===== config.mk =====
export PLATFORM = ihp-sg13g2
export DESIGN_NAME = timer_display_scan
export DESIGN_NICKNAME = d
export VERILOG_FILES = /design/src/rtl/timer_disp_pkg.sv /design/src/rtl/seg7_decode.sv /design/src/rtl/timer_display_scan.sv
export SDC_FILE = /design/constraint.sdc
export NUM_CORES = 1
export LEC_CHECK = 0
export BUFFER_PORTS_ARGS = -buffer_cell sg13g2_buf_2
export CAP_MARGIN = 0
export CORE_MARGIN = 22
export CORE_UTILIZATION = 38
export CTS_CLUSTER_DIAMETER = 60
export DETAILED_ROUTE_END_ITERATION = 6
export PLACE_DENSITY = 0.61
export SLEW_MARGIN = 20
export SYNTH_ARGS = -nofsm -noshare
export SYNTH_HDL_FRONTEND = slang
export SYNTH_SLANG_ARGS = --single-unit

===== constraint.sdc =====
create_clock -name clk_in -period 1.32 [get_ports clk_in]
set_input_delay 0.066 -clock clk_in [delete_from_list [all_inputs] [get_ports clk_in]]
set_output_delay 0.066 -clock clk_in [all_outputs]
set_load 0.01 [all_outputs]

===== src/rtl/timer_disp_pkg.sv =====
// Shared definitions for the countdown display scanner: segment codes,
// anode patterns and the digit-slot index type.
package timer_disp_pkg;

  // Segment codes are {g,f,e,d,c,b,a}, active-low.
  localparam logic [6:0] SEG_0     = 7'b1000000;
  localparam logic [6:0] SEG_1     = 7'b1111001;
  localparam logic [6:0] SEG_2     = 7'b0100100;
  localparam logic [6:0] SEG_3     = 7'b0110000;
  localparam logic [6:0] SEG_4     = 7'b0011001;
  localparam logic [6:0] SEG_5     = 7'b0010010;
  localparam logic [6:0] SEG_6     = 7'b0000010;
  localparam logic [6:0] SEG_7     = 7'b1111000;
  localparam logic [6:0] SEG_8     = 7'b0000000;
  localparam logic [6:0] SEG_9     = 7'b0010000;
  localparam logic [6:0] SEG_DASH  = 7'b0111111;
  localparam logic [6:0] SEG_BLANK = 7'h7F;

  localparam logic [3:0] AN_OFF = 4'b1111;

  typedef enum logic [1:0] {
    SLOT_UNITS = 2'd0,
    SLOT_TENS  = 2'd1,
    SLOT_MINS  = 2'd2,
    SLOT_BLANK = 2'd3
  } slot_idx_t;

  // One anode low per slot; slot 0 drives the rightmost digit.
  function automatic logic [3:0] slot_anode(input slot_idx_t slot);
    logic [3:0] onehot;
    onehot = 4'b0001 << slot;
    return ~onehot;
  endfunction

endpackage


===== src/rtl/seg7_decode.sv =====
// Combinational BCD to active-low seven-segment decoder; 10..15 show a dash.
module seg7_decode
  import timer_disp_pkg::*;
(
  input  logic [3:0] i_digit,
  output logic [6:0] o_seg
);

  always_comb begin
    // NOTE: assigning a default first keeps every path driven, so no latch is inferred.
    o_seg = SEG_DASH;
    case (i_digit)
      4'd0: o_seg = SEG_0;
      4'd1: o_seg = SEG_1;
      4'd2: o_seg = SEG_2;
      4'd3: o_seg = SEG_3;
      4'd4: o_seg = SEG_4;
      4'd5: o_seg = SEG_5;
      4'd6: o_seg = SEG_6;
      4'd7: o_seg = SEG_7;
      4'd8: o_seg = SEG_8;
      4'd9: o_seg = SEG_9;
      default: o_seg = SEG_DASH;
    endcase
  end

endmodule


===== src/rtl/timer_display_scan.sv =====
// Multiplexed M.SS countdown display scanner with frame-locked digit capture.
// Optional blink-on-expiry is built only when TIMER_BLINK_EN is defined.
module timer_display_scan
  import timer_disp_pkg::*;
#(
  parameter int SCAN_DIV  = 100000,
  parameter int BLINK_DIV = 250
) (
  input  logic       clk_in,
  input  logic       reset_n,
  input  logic [3:0] A,
  input  logic [3:0] B,
  input  logic [3:0] C,
  input  logic       enable,
  output logic [6:0] seg,
  output logic       dp,
  output logic [3:0] an,
  output logic       time_up
);

  localparam int PW = (SCAN_DIV > 1) ? $clog2(SCAN_DIV) : 1;

  logic [PW-1:0] r_presc;
  slot_idx_t     r_idx;
  logic [3:0]    r_a, r_b, r_c;
  logic [6:0]    r_seg;
  logic          r_dp;
  logic [3:0]    r_an;
  logic          r_time_up;
  logic          w_tick;
  logic          w_blink_mask;
  logic [3:0]    w_digit;
  logic [6:0]    w_seg_dec;

  assign w_tick = (r_presc == PW'(SCAN_DIV - 1));

  always_ff @(posedge clk_in or negedge reset_n) begin
    if (!reset_n) begin
      r_presc <= '0;
    end else if (w_tick) begin
      // NOTE: sequential state always uses non-blocking assignment so every flop samples pre-edge values.
      r_presc <= '0;
    end else begin
      r_presc <= r_presc + 1'b1;
    end
  end

  // Digits are sampled only at the frame boundary so a frame never mixes old and new values.
  always_ff @(posedge clk_in or negedge reset_n) begin
    if (!reset_n) begin
      r_idx <= SLOT_UNITS;
      // NOTE: frame registers reset to F, not 0, so time_up cannot fire before the first capture.
      r_a   <= 4'hF;
      r_b   <= 4'hF;
      r_c   <= 4'hF;
    end else if (w_tick) begin
      r_idx <= slot_idx_t'(r_idx + 2'd1);
      if (r_idx == SLOT_BLANK) begin
        r_a <= A;
        r_b <= B;
        r_c <= C;
      end
    end
  end

  always_comb begin
    w_digit = r_c;
    case (r_idx)
      SLOT_UNITS: w_digit = r_c;
      SLOT_TENS:  w_digit = r_b;
      SLOT_MINS:  w_digit = r_a;
      default:    w_digit = r_c;
    endcase
  end

  seg7_decode u_decode (
    .i_digit (w_digit),
    .o_seg   (w_seg_dec)
  );

  always_ff @(posedge clk_in or negedge reset_n) begin
    if (!reset_n) begin
      r_time_up <= 1'b0;
    end else begin
      r_time_up <= (r_a == 4'd0) && (r_b == 4'd0) && (r_c == 4'd0);
    end
  end

`ifdef TIMER_BLINK_EN
  localparam int BW = (BLINK_DIV > 1) ? $clog2(BLINK_DIV) : 1;

  logic [BW-1:0] r_blink_cnt;
  logic          r_phase;

  always_ff @(posedge clk_in or negedge reset_n) begin
    if (!reset_n) begin
      r_blink_cnt <= '0;
      r_phase     <= 1'b0;
    end else if (!r_time_up) begin
      r_blink_cnt <= '0;
      r_phase     <= 1'b0;
    end else if (w_tick) begin
      if (r_blink_cnt == BW'(BLINK_DIV - 1)) begin
        r_blink_cnt <= '0;
        r_phase     <= ~r_phase;
      end else begin
        r_blink_cnt <= r_blink_cnt + 1'b1;
      end
    end
  end

  assign w_blink_mask = r_phase;
`else
  assign w_blink_mask = 1'b0;
`endif

  // Drive pins from flops; they follow the slot index one cycle later.
  always_ff @(posedge clk_in or negedge reset_n) begin
    if (!reset_n) begin
      r_seg <= SEG_BLANK;
      r_dp  <= 1'b1;
      r_an  <= AN_OFF;
    end else begin
      r_an  <= (enable && !w_blink_mask) ? slot_anode(r_idx) : AN_OFF;
      r_seg <= (!enable || (r_idx == SLOT_BLANK)) ? SEG_BLANK : w_seg_dec;
      r_dp  <= !(enable && (r_idx == SLOT_MINS));
    end
  end

  assign seg     = r_seg;
  assign dp      = r_dp;
  assign an      = r_an;
  assign time_up = r_time_up;

endmodule


After elaboration in Yosys (flattened, before gate mapping)
Memories as Yosys holds them, arrays and structs flattened.
Index checks and enable logic that the tools add are counted.
{"block": "classes", "n_shift": 1, "n_reduce_logical": 10, "n_addsub": 2, "eq_ne": 4, "mux": 4, "n_bitwise": 1}
{"cell": "17-bit by 1-bit adder with 17-bit output (second input constant)", "n": 1}
{"cell": "17-bit equality test (second input constant)", "n": 1}
{"cell": "17-bit 2-to-1 mux", "n": 1}
{"cell": "4-bit logical NOT", "n": 3}
{"cell": "4-bit one-hot mux with 2 select lines", "n": 1}
{"cell": "7-bit 2-to-1 mux", "n": 1}
{"cell": "2-bit equality test (second input constant)", "n": 2}
{"cell": "4-bit 2-to-1 mux", "n": 1}
{"cell": "4-bit NOT", "n": 1}
{"cell": "1-bit by 2-bit left shift with 4-bit output (first input constant)", "n": 1}
{"cell": "1-bit logical AND", "n": 3}
{"cell": "2-bit by 1-bit adder with 2-bit output (second input constant)", "n": 1}
{"cell": "2-bit by 1-bit equality test with 1-bit output (second input constant)", "n": 1}
{"cell": "1-bit logical NOT", "n": 2}
{"cell": "2-bit AND reduction", "n": 1}
{"cell": "1-bit logical OR", "n": 1}
{"block": "word_totals", "wordCells": 32, "memories": 1, "register_bits": 44, "rom_bits": 112, "in_bits": 15}
{"name": "(no name shown)", "words": 16, "word_bits": 7, "read_ports": 1, "rd_ports_with_merged_regs": 0, "write_ports": 0, "line": "seg7_decode.sv:12", "rtl": "case (i_digit)"}

Depth between registers and ports, before layout
Gate-level depths: netlist of run 1.
An unclocked memory read counts as a cell.
{"block": "logic_depth", "ltp_word": 4, "depth_mapped": 7, "ltp_nobuf": 5}

Hierarchy
A second synthesis of run 1 with hierarchy kept.
{"block": "unflattened", "hier_cells": 199, "hier_area_um2": 3668.7}
{"module": "timer_display_scan", "n_inst": 1, "cells_per_inst": 177, "seq_area_each_um2": 2106.5, "area_each_um2": 3470.9}
{"module": "seg7_decode", "n_inst": 1, "cells_per_inst": 22, "seq_area_each_um2": 0.0, "area_each_um2": 197.7}

Worst setup path after synthesis of run 1
OpenSTA, ideal clock, no wires.
{"block": "synth_path", "path_type": "register -> register", "from": "reg r_presc[0]", "to": "reg r_presc[16]", "path_stages_with_launch": 6, "setup_time_ns": 0.121, "arrival_ns": 0.990, "setup_slack_ns": 0.209, "n_path_buf": 0, "cell_sequence": "dfrbpq_1 nand4_1 or3_1 nor3_1 nand4_1 nand3_1"}
{"block": "synth_between", "elab_chain_cells": 2, "word_cells_on_any_way": 3}
{"element": "start, declared", "line": "timer_display_scan.sv:23", "rtl": "logic [PW-1:0] r_presc;"}
{"element": "start signal, assigned", "line": "timer_display_scan.sv:44", "rtl": "r_presc <= r_presc + 1'b1;"}
{"element": "17-bit by 1-bit adder with 17-bit output or 17-bit equality test (tied branches)", "line": "timer_display_scan.sv:44, timer_display_scan.sv:35"}
{"element": "17-bit 2-to-1 mux (*)", "line": "timer_display_scan.sv:40", "rtl": "end else if (w_tick) begin"}
Mark *: on every way between the ends. The rest lies on a longest branch, timed or not.
A chain may end at the register's enable or synchronous reset.

Worst setup path in the final report of run 1
{"block": "layout_path", "from": "reg r_idx[0]", "to": "reg r_seg[5] (netlist: seg[5])"}
{"block": "layout_between", "elab_chain_cells": 4, "word_cells_on_any_way": 7}
{"element": "start, declared", "line": "timer_display_scan.sv:24", "rtl": "slot_idx_t r_idx;"}
{"element": "start signal, assigned", "line": "timer_display_scan.sv:57", "rtl": "r_idx <= slot_idx_t'(r_idx + 2'd1);"}
{"element": "2-bit equality test or 2-bit by 1-bit equality test with 1-bit output (tied branches)", "line": "timer_display_scan.sv:68", "rtl": "case (r_idx)"}
{"element": "4-bit one-hot mux with 2 select lines", "line": "timer_display_scan.sv:68"}
{"element": "memory 16 x 7 bit"}
{"element": "7-bit 2-to-1 mux (*)", "line": "timer_display_scan.sv:125", "rtl": "r_seg <= (!enable || (r_idx == SLOT_BLANK)) ? SEG_BLANK : w_seg_dec;"}
{"element": "end signal, assigned", "line": "timer_display_scan.sv:125"}
{"element": "end, declared", "line": "timer_display_scan.sv:26", "rtl": "logic [6:0] r_seg;"}
Marks and branches as above.

==> results of run 1 <==
-- path summary, 6_finish.rpt --
path	from	to	slack, ns	depth (start not counted)
max in group asynchronous	reset_n	r_b[1]	0.86	3
max reg2reg	r_idx[0]	seg[5]	0.10	5
min reg2reg	r_presc[13]	r_presc[13]	0.29	1
max	r_idx[0]	seg[5]	0.10	5
min	reset_n	an[0]	0.07	1
min in group clk_in	r_presc[13]	r_presc[13]	0.29	1
-- Yosys cell counts, types with 3 or more instances --
cell	number
buf_4	3
xnor2_1	13
xor2_1	4
dfrbpq_1	43
a22oi_1	7
nor2_1	8
inv_1	23
nor3_1	7
buf_8	3
and2_1	5
nand2_1	29
nand2b_1	4
a21oi_1	4
nand3_1	5
nand4_1	12
o21ai_1	21
-- placed cells by master, fill, tap and decap left out --
cell / n
buf_4: 9
nand3b_1: 2
or3_1: 1
xnor2_1: 13
buf_1: 17
o21ai_1: 21
inv_1: 28
nor4_1: 2
dlygate4sd3_1: 13
nand2_1: 29
nor2_1: 8
xor2_1: 4
a22oi_1: 7
a21o_1: 2
nor2b_2: 2
nor2_2: 1
nand4_1: 12
buf_2: 29
or2_1: 2
nand2_2: 1
nand2b_1: 4
a221oi_1: 2
a21oi_1: 4
or4_1: 1
and2_1: 5
nand3_1: 5
and4_1: 2
dfrbpq_1: 43
nor3_1: 7
-- what timing repair did --
action                                  in CTS  in global routing
hold buffers                                13                  0
setup buffers                                0                  2
endpoints found under the hold margin       14                  0
gates resized for setup                      0                  0
endpoints found under the setup margin       0                  2
-- layer usage --
metal / up-vias / track usage, % / part of all wire [%]
Metal1: 875 / - / -
Metal2: 721 / 10.3 / 50
Metal3: 8 / 7.33 / 50
Metal4: 0 / 0 / 0.65
Metal5: - / 0 / 0
-- registers in the layout, summed over array words and instances (netlist names) --
| name | flops |
|---|---|
| an | 4 |
| r_a | 4 |
| r_b | 4 |
| r_c | 4 |
| r_idx | 2 |
| r_presc | 17 |
| seg | 7 |
| time_up | 1 |
-- through the flow --
step | power, W | util, % | setup WS [ns] | std cells
6_report | 0.00231 | 46.8 | 0.103 | 276
5_1_grt | 0.00239 | 46.8 | 0.000303 | 276
4_1_cts | 0.00233 | 46.6 | 0.0969 | 274
3_5_place_dp | 0.00177 | 42.7 | 0.113 | 247
3_3_place_gp | 0.00177 | 42.7 | 0.169 | 247
2_1_floorplan | 0.00172 | - | 0.209 | 210
-- critical path: cells and delay by family (launching register included) --
| kind | cells | cell delay (ns) |
|---|---|---|
| AO/OA/AOI/OAI | 1 | 0.15 |
| XOR/XNOR | 1 | 0.26 |
| flip-flops | 1 | 0.29 |
| AND/OR/NAND/NOR | 3 | 0.38 |
-- logic make-up after synthesis --
family / after synthesis / share of synthesized area, %
buffers and inverters: 30 / 6.64
AND/OR/NAND/NOR: 84 / 20.4
flip-flops: 43 / 56.7
AO/OA/AOI/OAI: 36 / 9.61
XOR/XNOR: 17 / 6.64
-- power by group --
part	switching (W)	internal (W)
logic	0.0000339	0.0000429
clock network	0.000284	0.000262
registers	0.00000138	0.00169
-- area by class of cell --
| cell class | count | area share [%] |
|---|---|---|
| Clock buffer | 9 | 3.00 |
| Clock inverter | 5 | 0.626 |
| Inverter | 23 | 2.88 |
| Multi-Input combinational cell | 137 | 31.3 |
| Sequential cell | 43 | 48.4 |
| Timing Repair Buffer | 59 | 13.8 |
==> flow_summary.json, run 1 <==
{
  "synth.largest_area_cell": "dfrbpq_1",
  "via_per_inst": 5.81,
  "ant_nets": 0,
  "wl_metal3_um": 2920,
  "drive_above_1_share_pct": 15.2,
  "crit_type": "reg -> reg",
  "first_iter_violations": 58,
  "yosysWarnings": 1,
  "vias": 1604,
  "hold_viol": 0,
  "p_per_area_nw_per_um2": 532,
  "wl_per_cell_um": 21.3,
  "htreeDepth": 3,
  "core_area_um2": 9300,
  "syn_inst": 210,
  "relSlewSlack_pct": 90.6,
  "maxCapViolCount": 0,
  "ys_ff_latch": 43,
  "wl_metal4_um": 38,
  "final_nets": 288,
  "worst_setup_path_end_kind": "register",
  "synth.distinct_cells": 28,
  "placed_area_um2": 3970,
  "pin_count": 28,
  "drv_fanout": 0,
  "antenna_found_initial": 0,
  "worstPathRequired_ns": 1.40,
  "cts_root_buf": "buf_4",
  "grt_pass1_wl_um": 9640,
  "syn_avg_cell_area_um2": 17.7,
  "min_path_type": "in -> async",
  "register_area_um2": 2110,
  "die_w_um": 143,
  "grt_pass1_vias": 1702,
  "grt_start_max_net_pins": 9,
  "fmax_mhz": 821,
  "clock_skew_ns": 0.00398,
  "leakagePower_nw": 328,
  "drcViolationCount": 0,
  "portBuffers": 27,
  "grt_setup_unrepaired": "no",
  "min_period_ns": 1.22,
  "fillers": 574,
  "wl_metal2_um": 2930,
  "place.gp.congestion": 0.490,
  "initial_utilization_pct": 40.0,
  "clk_latency_ns": 0.23,
  "holdWs_ns": 0.0721,
  "crit_path_max_fanout": 8,
  "worstSetupStartpointType": "register",
  "vdd_drop_max_mv": 5.45,
  "die-area_um2": 20400,
  "gr-total-overflow": 0,
  "yosys.area.top_type_share_pct": 56.7,
  "syn_nets": 225,
  "multi_input_area_um2": 1360,
  "ys_top_cells_by_area": "dfrbpq_1 (57%), nand2_1 (5.7%), o21ai_1 (5.1%)",
  "setup_viol": 0,
  "cp_slowest_stage_delay_ns": 0.29,
  "status": "finished, final reports clean",
  "nWellTaps": 0,
  "synth-main-ff-cell": "dfrbpq_1",
  "die_y_um": 143,
  "firstDrtPassIters": 6,
  "numCtsBuffers": 9,
  "routed_wl_um": 5880,
  "synth-seq-area-share_pct": 56.7,
  "arrival_ns": 1.30,
  "worst_slew_pin_slew_ns": 0.236,
  "n_antenna_cell": 0,
  "dp_hpwl_um": 4420,
  "crit_chain": "xnor2_1 > nand2_1 > nand2_1 > nand2_1 > a221oi_1",
  "synth_area_um2": 3720,
  "core.rowCount": 25,
  "track_usage_pct": 4.33,
  "clkTransAtPathRegs_ns": 0.04,
  "cts_tree": "built",
  "clockBufferDepth": 2,
  "slowest_stage": "dfrbpq_1",
  "period_share_pct": 92.2,
  "area_growth_pct": 17.1,
  "cts_sinks": 43,
  "design_area_um2": 4350,
  "cp_common_cell": "nand2_1",
  "drv_slew": 0,
  "setup_tns_ns": 0
}
No activity file was read; power rests on OpenSTA's default activity.
==> inputs of run 2 (changes only) <==
--- a/config.mk
+++ b/config.mk
@@ -7,11 +7,12 @@
 export LEC_CHECK = 0
 export BUFFER_PORTS_ARGS = -buffer_cell sg13g2_buf_2
 export CAP_MARGIN = 0
-export CORE_MARGIN = 22
+export CORE_MARGIN = 25
 export CORE_UTILIZATION = 38
 export CTS_CLUSTER_DIAMETER = 60
 export DETAILED_ROUTE_END_ITERATION = 6
 export PLACE_DENSITY = 0.61
+export RECOVER_POWER = 25
 export SLEW_MARGIN = 20
 export SYNTH_ARGS = -nofsm -noshare
 export SYNTH_HDL_FRONTEND = slang
==> run 2 against run 1 <==
Critical endpoint is now seg[0]. Worst setup slack better by 0.0021 ns. Die area rose by 8.6%. Flip-flop and latch count unchanged. Worst hold slack better by 0.062 ns. Cell area is essentially flat.
==> flow_summary.json, run 2 (synthesis gave the netlist of run 1 again) <==
{
  "status": "finished, final reports clean",
  "place_ws_ns": 0.0968,
  "top_register": "r_presc",
  "cts_sinks": 43,
  "drv_slew": 0,
  "cp_top_family": "simple AND/OR/NAND/NOR gates",
  "drcViolationCount": 0,
  "holdWs_ns": 0.134,
  "worst_setup_path_end_kind": "register",
  "worst_slew_pin_slew_ns": 0.262,
  "core.rowCount": 25,
  "final_common_cell": "dfrbpq_1",
  "layout_common_cells": "dfrbpq_1 (41), nand2_1 (28), inv_1 (28)",
  "hold_viol": 0,
  "ant_nets": 0,
  "cts_tree": "built",
  "crit_chain": "xnor2_1 > nand2_1 > and2_1 > a21o_1 > a21oi_1",
  "initial_utilization_pct": 40.0,
  "die_w_um": 149,
  "core_area_um2": 9300,
  "clockBufferDepth": 2,
  "min_path_type": "in -> async",
  "n_antenna_cell": 0,
  "cp.buffers_inverters": 0,
  "p_total_w": 0.00233,
  "portBuffers": 27,
  "antenna_found_initial": 0,
  "routed_wl_um": 6000,
  "largest_reg_flops": 17,
  "area_growth_pct": 17.2,
  "r2r_slack_ns": 0.10,
  "leakagePower_nw": 333,
  "drv_fanout": 0,
  "wl_metal3_um": 2770,
  "wl_metal2_um": 3160,
  "firstDrtPassIters": 4,
  "relSlewSlack_pct": 89.6,
  "vias": 1612,
  "crit_type": "reg -> reg",
  "pin_count": 28,
  "period_share_pct": 92.1,
  "ff2ff_path_depth": 5,
  "stdcell_count": 274,
  "grt_pass1_vias": 1714,
  "clkTransAtPathRegs_ns": 0.04,
  "min_period_ns": 1.22,
  "wl_per_cell_um": 21.9,
  "die_y_um": 149,
  "nWellTaps": 0,
  "wl_metal4_um": 58,
  "grt_start_max_net_pins": 9,
  "first_iter_violations": 110,
  "final_nets": 286,
  "worstSetupStartpointType": "register",
  "dr.max_layer_used": "Metal5",
  "place.gp.congestion": 0.490,
  "p_per_area_nw_per_um2": 534,
  "worstPathRequired_ns": 1.42,
  "fin_ws_ns": 0.105,
  "maxCapViolCount": 0,
  "track_usage_pct": 3.95,
  "numCtsBuffers": 9,
  "crit_path_max_fanout": 7,
  "htreeDepth": 3,
  "dp.cells": 246,
  "grt_pass1_wl_um": 9780,
  "setup_viol": 0,
  "slowest_stage": "dfrbpq_1",
  "cts_root_buf": "buf_4",
  "die-area_um2": 22200,
  "via_per_inst": 5.88,
  "clk_latency_ns": 0.23,
  "gr-total-overflow": 0,
  "vdd_drop_max_mv": 5.14,
  "cp_slowest_stage_delay_ns": 0.27,
  "clock_skew_ns": 0.00395,
  "cp.depth": 5,
  "fmax_mhz": 823,
  "arrival_ns": 1.31,
  "dp_hpwl_um": 4470,
  "drive_above_1_share_pct": 16.4,
  "final_util_pct": 46.8
}
-- run 2: changes by cell type in the layout (fill, tap and decap cells not counted), sizes merged --
cell	before	now
buf	55	53
-- run 2: final cells by class --
class / count / area (µm²)
clock inverter: 5 / 27.2
clock buffer: 9 / 131
multi-input combinational: 137 / 1370
inverter: 23 / 125
fill: 554 / 4940
sequential: 43 / 2110
timing repair buffer: 57 / 595
-- run 2: metrics by stage --
step	instance area (µm²)	TNS, ns
2_1_floorplan	3720	0
3_3_place_gp	3960	0
3_5_place_dp	3960	0
4_1_cts	4330	0
5_1_grt	4350	-0.00148
6_report	4350	0
-- run 2: power breakdown --
group          internal, W  total (W)  switching [W]
Clock             0.000262   0.000556       0.000294
Combinational    0.0000418  0.0000766      0.0000348
Sequential         0.00169    0.00169     0.00000145
Total              0.00200    0.00233       0.000330
-- run 2: timing repair --
action                     in CTS  in global routing
resized for setup               0                  4
hold endpoints to repair       13                  0
setup endpoints to repair       0                  9
hold buffers                   13                  0
setup buffers                   0                  1
-- run 2: metal layers --
metal   vias up  global-route usage [%]
Metal5        -                       0
Metal4        2                       0
Metal3       20                    6.51
Metal2      720                    9.64
Metal1      870                       -
-- run 2: worst reg2reg max path, delay by kind of cell, from the launching register on --
family	cells	stage delay, ns
AO/OA/AOI/OAI	2	0.19
XOR/XNOR	1	0.27
flip-flops	1	0.27
AND/OR/NAND/NOR	2	0.35
-- run 2: path summary, 6_finish.rpt --
kind,to,start
max in group asynchronous,seg[3],reset_n
worst min-delay path,r_presc[0],reset_n
worst min register to register,r_presc[0],r_presc[0]
min in group clk_in,r_presc[0],r_presc[0]
worst max register to register,seg[0],r_idx[1]
worst max-delay path,seg[0],r_idx[1]
==> inputs of run 3 (changes only) <==
--- a/config.mk
+++ b/config.mk
@@ -6,11 +6,12 @@
 export NUM_CORES = 1
 export LEC_CHECK = 0
 export BUFFER_PORTS_ARGS = -buffer_cell sg13g2_buf_2
-export CAP_MARGIN = 0
 export CORE_MARGIN = 25
 export CORE_UTILIZATION = 38
 export CTS_CLUSTER_DIAMETER = 60
 export DETAILED_ROUTE_END_ITERATION = 6
+export HOLD_SLACK_MARGIN = 0.15
+export MAX_ROUTING_LAYER = Metal4
 export PLACE_DENSITY = 0.61
 export RECOVER_POWER = 25
 export SLEW_MARGIN = 20
==> run 3 against run 2 <==
Clock power hardly changed. Sequential share of layout area hardly changed. Die area stayed put. Critical endpoint unchanged. Largest cell class unchanged. Largest power group unchanged. Highest routed layer is now Metal4.
==> flow_summary.json, run 3 (synthesis gave the netlist of run 1 again) <==
{
  "status": "finished, final reports clean",
  "wl_per_cell_um": 21.7,
  "core.rowCount": 25,
  "die_w_um": 149,
  "first_iter_violations": 94,
  "final_nets": 288,
  "p_per_area_nw_per_um2": 534,
  "track_usage_pct": 5.51,
  "nWellTaps": 0,
  "vias": 1602,
  "stdcell_count": 276,
  "pin_count": 28,
  "worstSetupStartpointType": "register",
  "grt_start_max_net_pins": 9,
  "crit_type": "reg -> reg",
  "place_ws_ns": 0.0968,
  "via_per_inst": 5.80,
  "drive_above_1_share_pct": 11.6,
  "initial_utilization_pct": 40.0,
  "drcViolationCount": 0,
  "cts_root_buf": "buf_4",
  "ff2ff_path_depth": 5,
  "cts_sinks": 43,
  "core_area_um2": 9300,
  "worst_slew_pin_slew_ns": 0.236,
  "numCtsBuffers": 9,
  "hold_start": "r_presc[0]",
  "portBuffers": 27,
  "relSlewSlack_pct": 90.6,
  "layout_common_cells": "dfrbpq_1 (42), nand2_1 (29), inv_1 (28)",
  "cp_slowest_stage_delay_ns": 0.28,
  "min_path_type": "reg -> reg",
  "fmax_mhz": 838,
  "min_period_ns": 1.19,
  "period_share_pct": 90.5,
  "clock_skew_ns": 0.00434,
  "gr-total-overflow": 0,
  "fin_ws_ns": 0.126,
  "dp.cells": 246,
  "die_y_um": 149,
  "clkTransAtPathRegs_ns": 0.05,
  "crit_chain": "xnor2_1 > nand2_1 > and2_1 > a21o_1 > a21oi_1",
  "largest_reg_flops": 17,
  "n_antenna_cell": 0,
  "die-area_um2": 22200,
  "top_register": "r_presc",
  "final_common_cell": "dfrbpq_1",
  "p_total_w": 0.00233,
  "cts_tree": "built",
  "routed_wl_um": 6000,
  "fillers": 564,
  "cp.buffers_inverters": 0,
  "vdd_drop_max_mv": 5.14,
  "worstHoldEndpoint": "r_presc[0]",
  "drv_slew": 0,
  "leakagePower_nw": 331,
  "maxCapViolCount": 0,
  "worst_setup_path_end_kind": "register",
  "hold_viol": 0,
  "ant_nets": 0,
  "clockBufferDepth": 2,
  "place.gp.congestion": 0.602,
  "setup_viol": 0,
  "drv_fanout": 0,
  "firstDrtPassIters": 4,
  "area_growth_pct": 17.1,
  "hold_depth": 1,
  "holdWs_ns": 0.277,
  "grt_pass1_vias": 1739,
  "dp_hpwl_um": 4470,
  "worstPathRequired_ns": 1.42,
  "htreeDepth": 3,
  "reg2reg_to": "seg[0]",
  "r2r-start": "r_idx[0]",
  "arrival_ns": 1.29,
  "crit_path_max_fanout": 8,
  "cp_top_family": "simple AND/OR/NAND/NOR gates",
  "antenna_found_initial": 0,
  "slowest_stage": "dfrbpq_1",
  "grt_pass1_wl_um": 9810,
  "setup_tns_ns": 0,
  "r2r_slack_ns": 0.13,
  "clk_latency_ns": 0.23
}
[run 3: final cells by class]
cell class	instances	area [µm²]	share of cell area (%)
clock buffers	9	131	3.00
inverters	23	125	2.88
flip-flops and latches	43	2110	48.4
clock inverters	5	27.2	0.625
multi-input cells	137	1360	31.3
repair buffers	59	599	13.8
[run 3: worst max-delay path by stage]
stage | slack, ns | endpoint | startpoint | depth (start not counted)
final | 0.13 | seg[0] | r_idx[0] | 5
after global routing | -0.003 | seg[2] | r_idx[0] | 5
after CTS | 0.07 | r_c[0] | r_presc[0] | 7
after detailed placement | 0.1 | r_c[0] | r_presc[0] | 8
after global placement | 0.14 | r_c[2] | r_presc[0] | 7
after floorplan | 0.21 | r_presc[16] | r_presc[0] | 5
[run 3: repair_timing]
| action | 4_1_cts | 5_1_grt |
|---|---|---|
| endpoints found under the setup margin | 0 | 9 |
| hold endpoints to repair | 25 | 0 |
| resized for setup | 0 | 2 |
| setup buffers | 0 | 2 |
| hold buffers | 14 | 0 |
[run 3: through the flow]
stage / utilization, % / cell area [µm²]
after global routing: 46.8 / 4350
after CTS: 46.8 / 4350
final: 46.8 / 4350
after detailed placement: 42.6 / 3960
after floorplan: - / 3720
after global placement: 42.6 / 3960
[run 3: per-layer routing]
layer	global-route usage (%)	wire length, µm	vias up
Metal5	-	0	-
Metal4	0	26	0
Metal3	6.53	2810	8
Metal2	9.69	3160	722
Metal1	-	-	872
[run 3: worst reg2reg max path, stage by stage (launching register included)]
cell and delay (ns):
dfrbpq_1 0.28, xnor2_1 0.25, nand2_1 0.18, and2_1 0.16, a21o_1 0.12, a21oi_1 0.07
[run 3: report_power, final]
part / switching [W] / internal (W)
registers: 0.00000144 / 0.00169
logic: 0.0000349 / 0.0000419
clock network: 0.000294 / 0.000262
total: 0.000330 / 0.00200
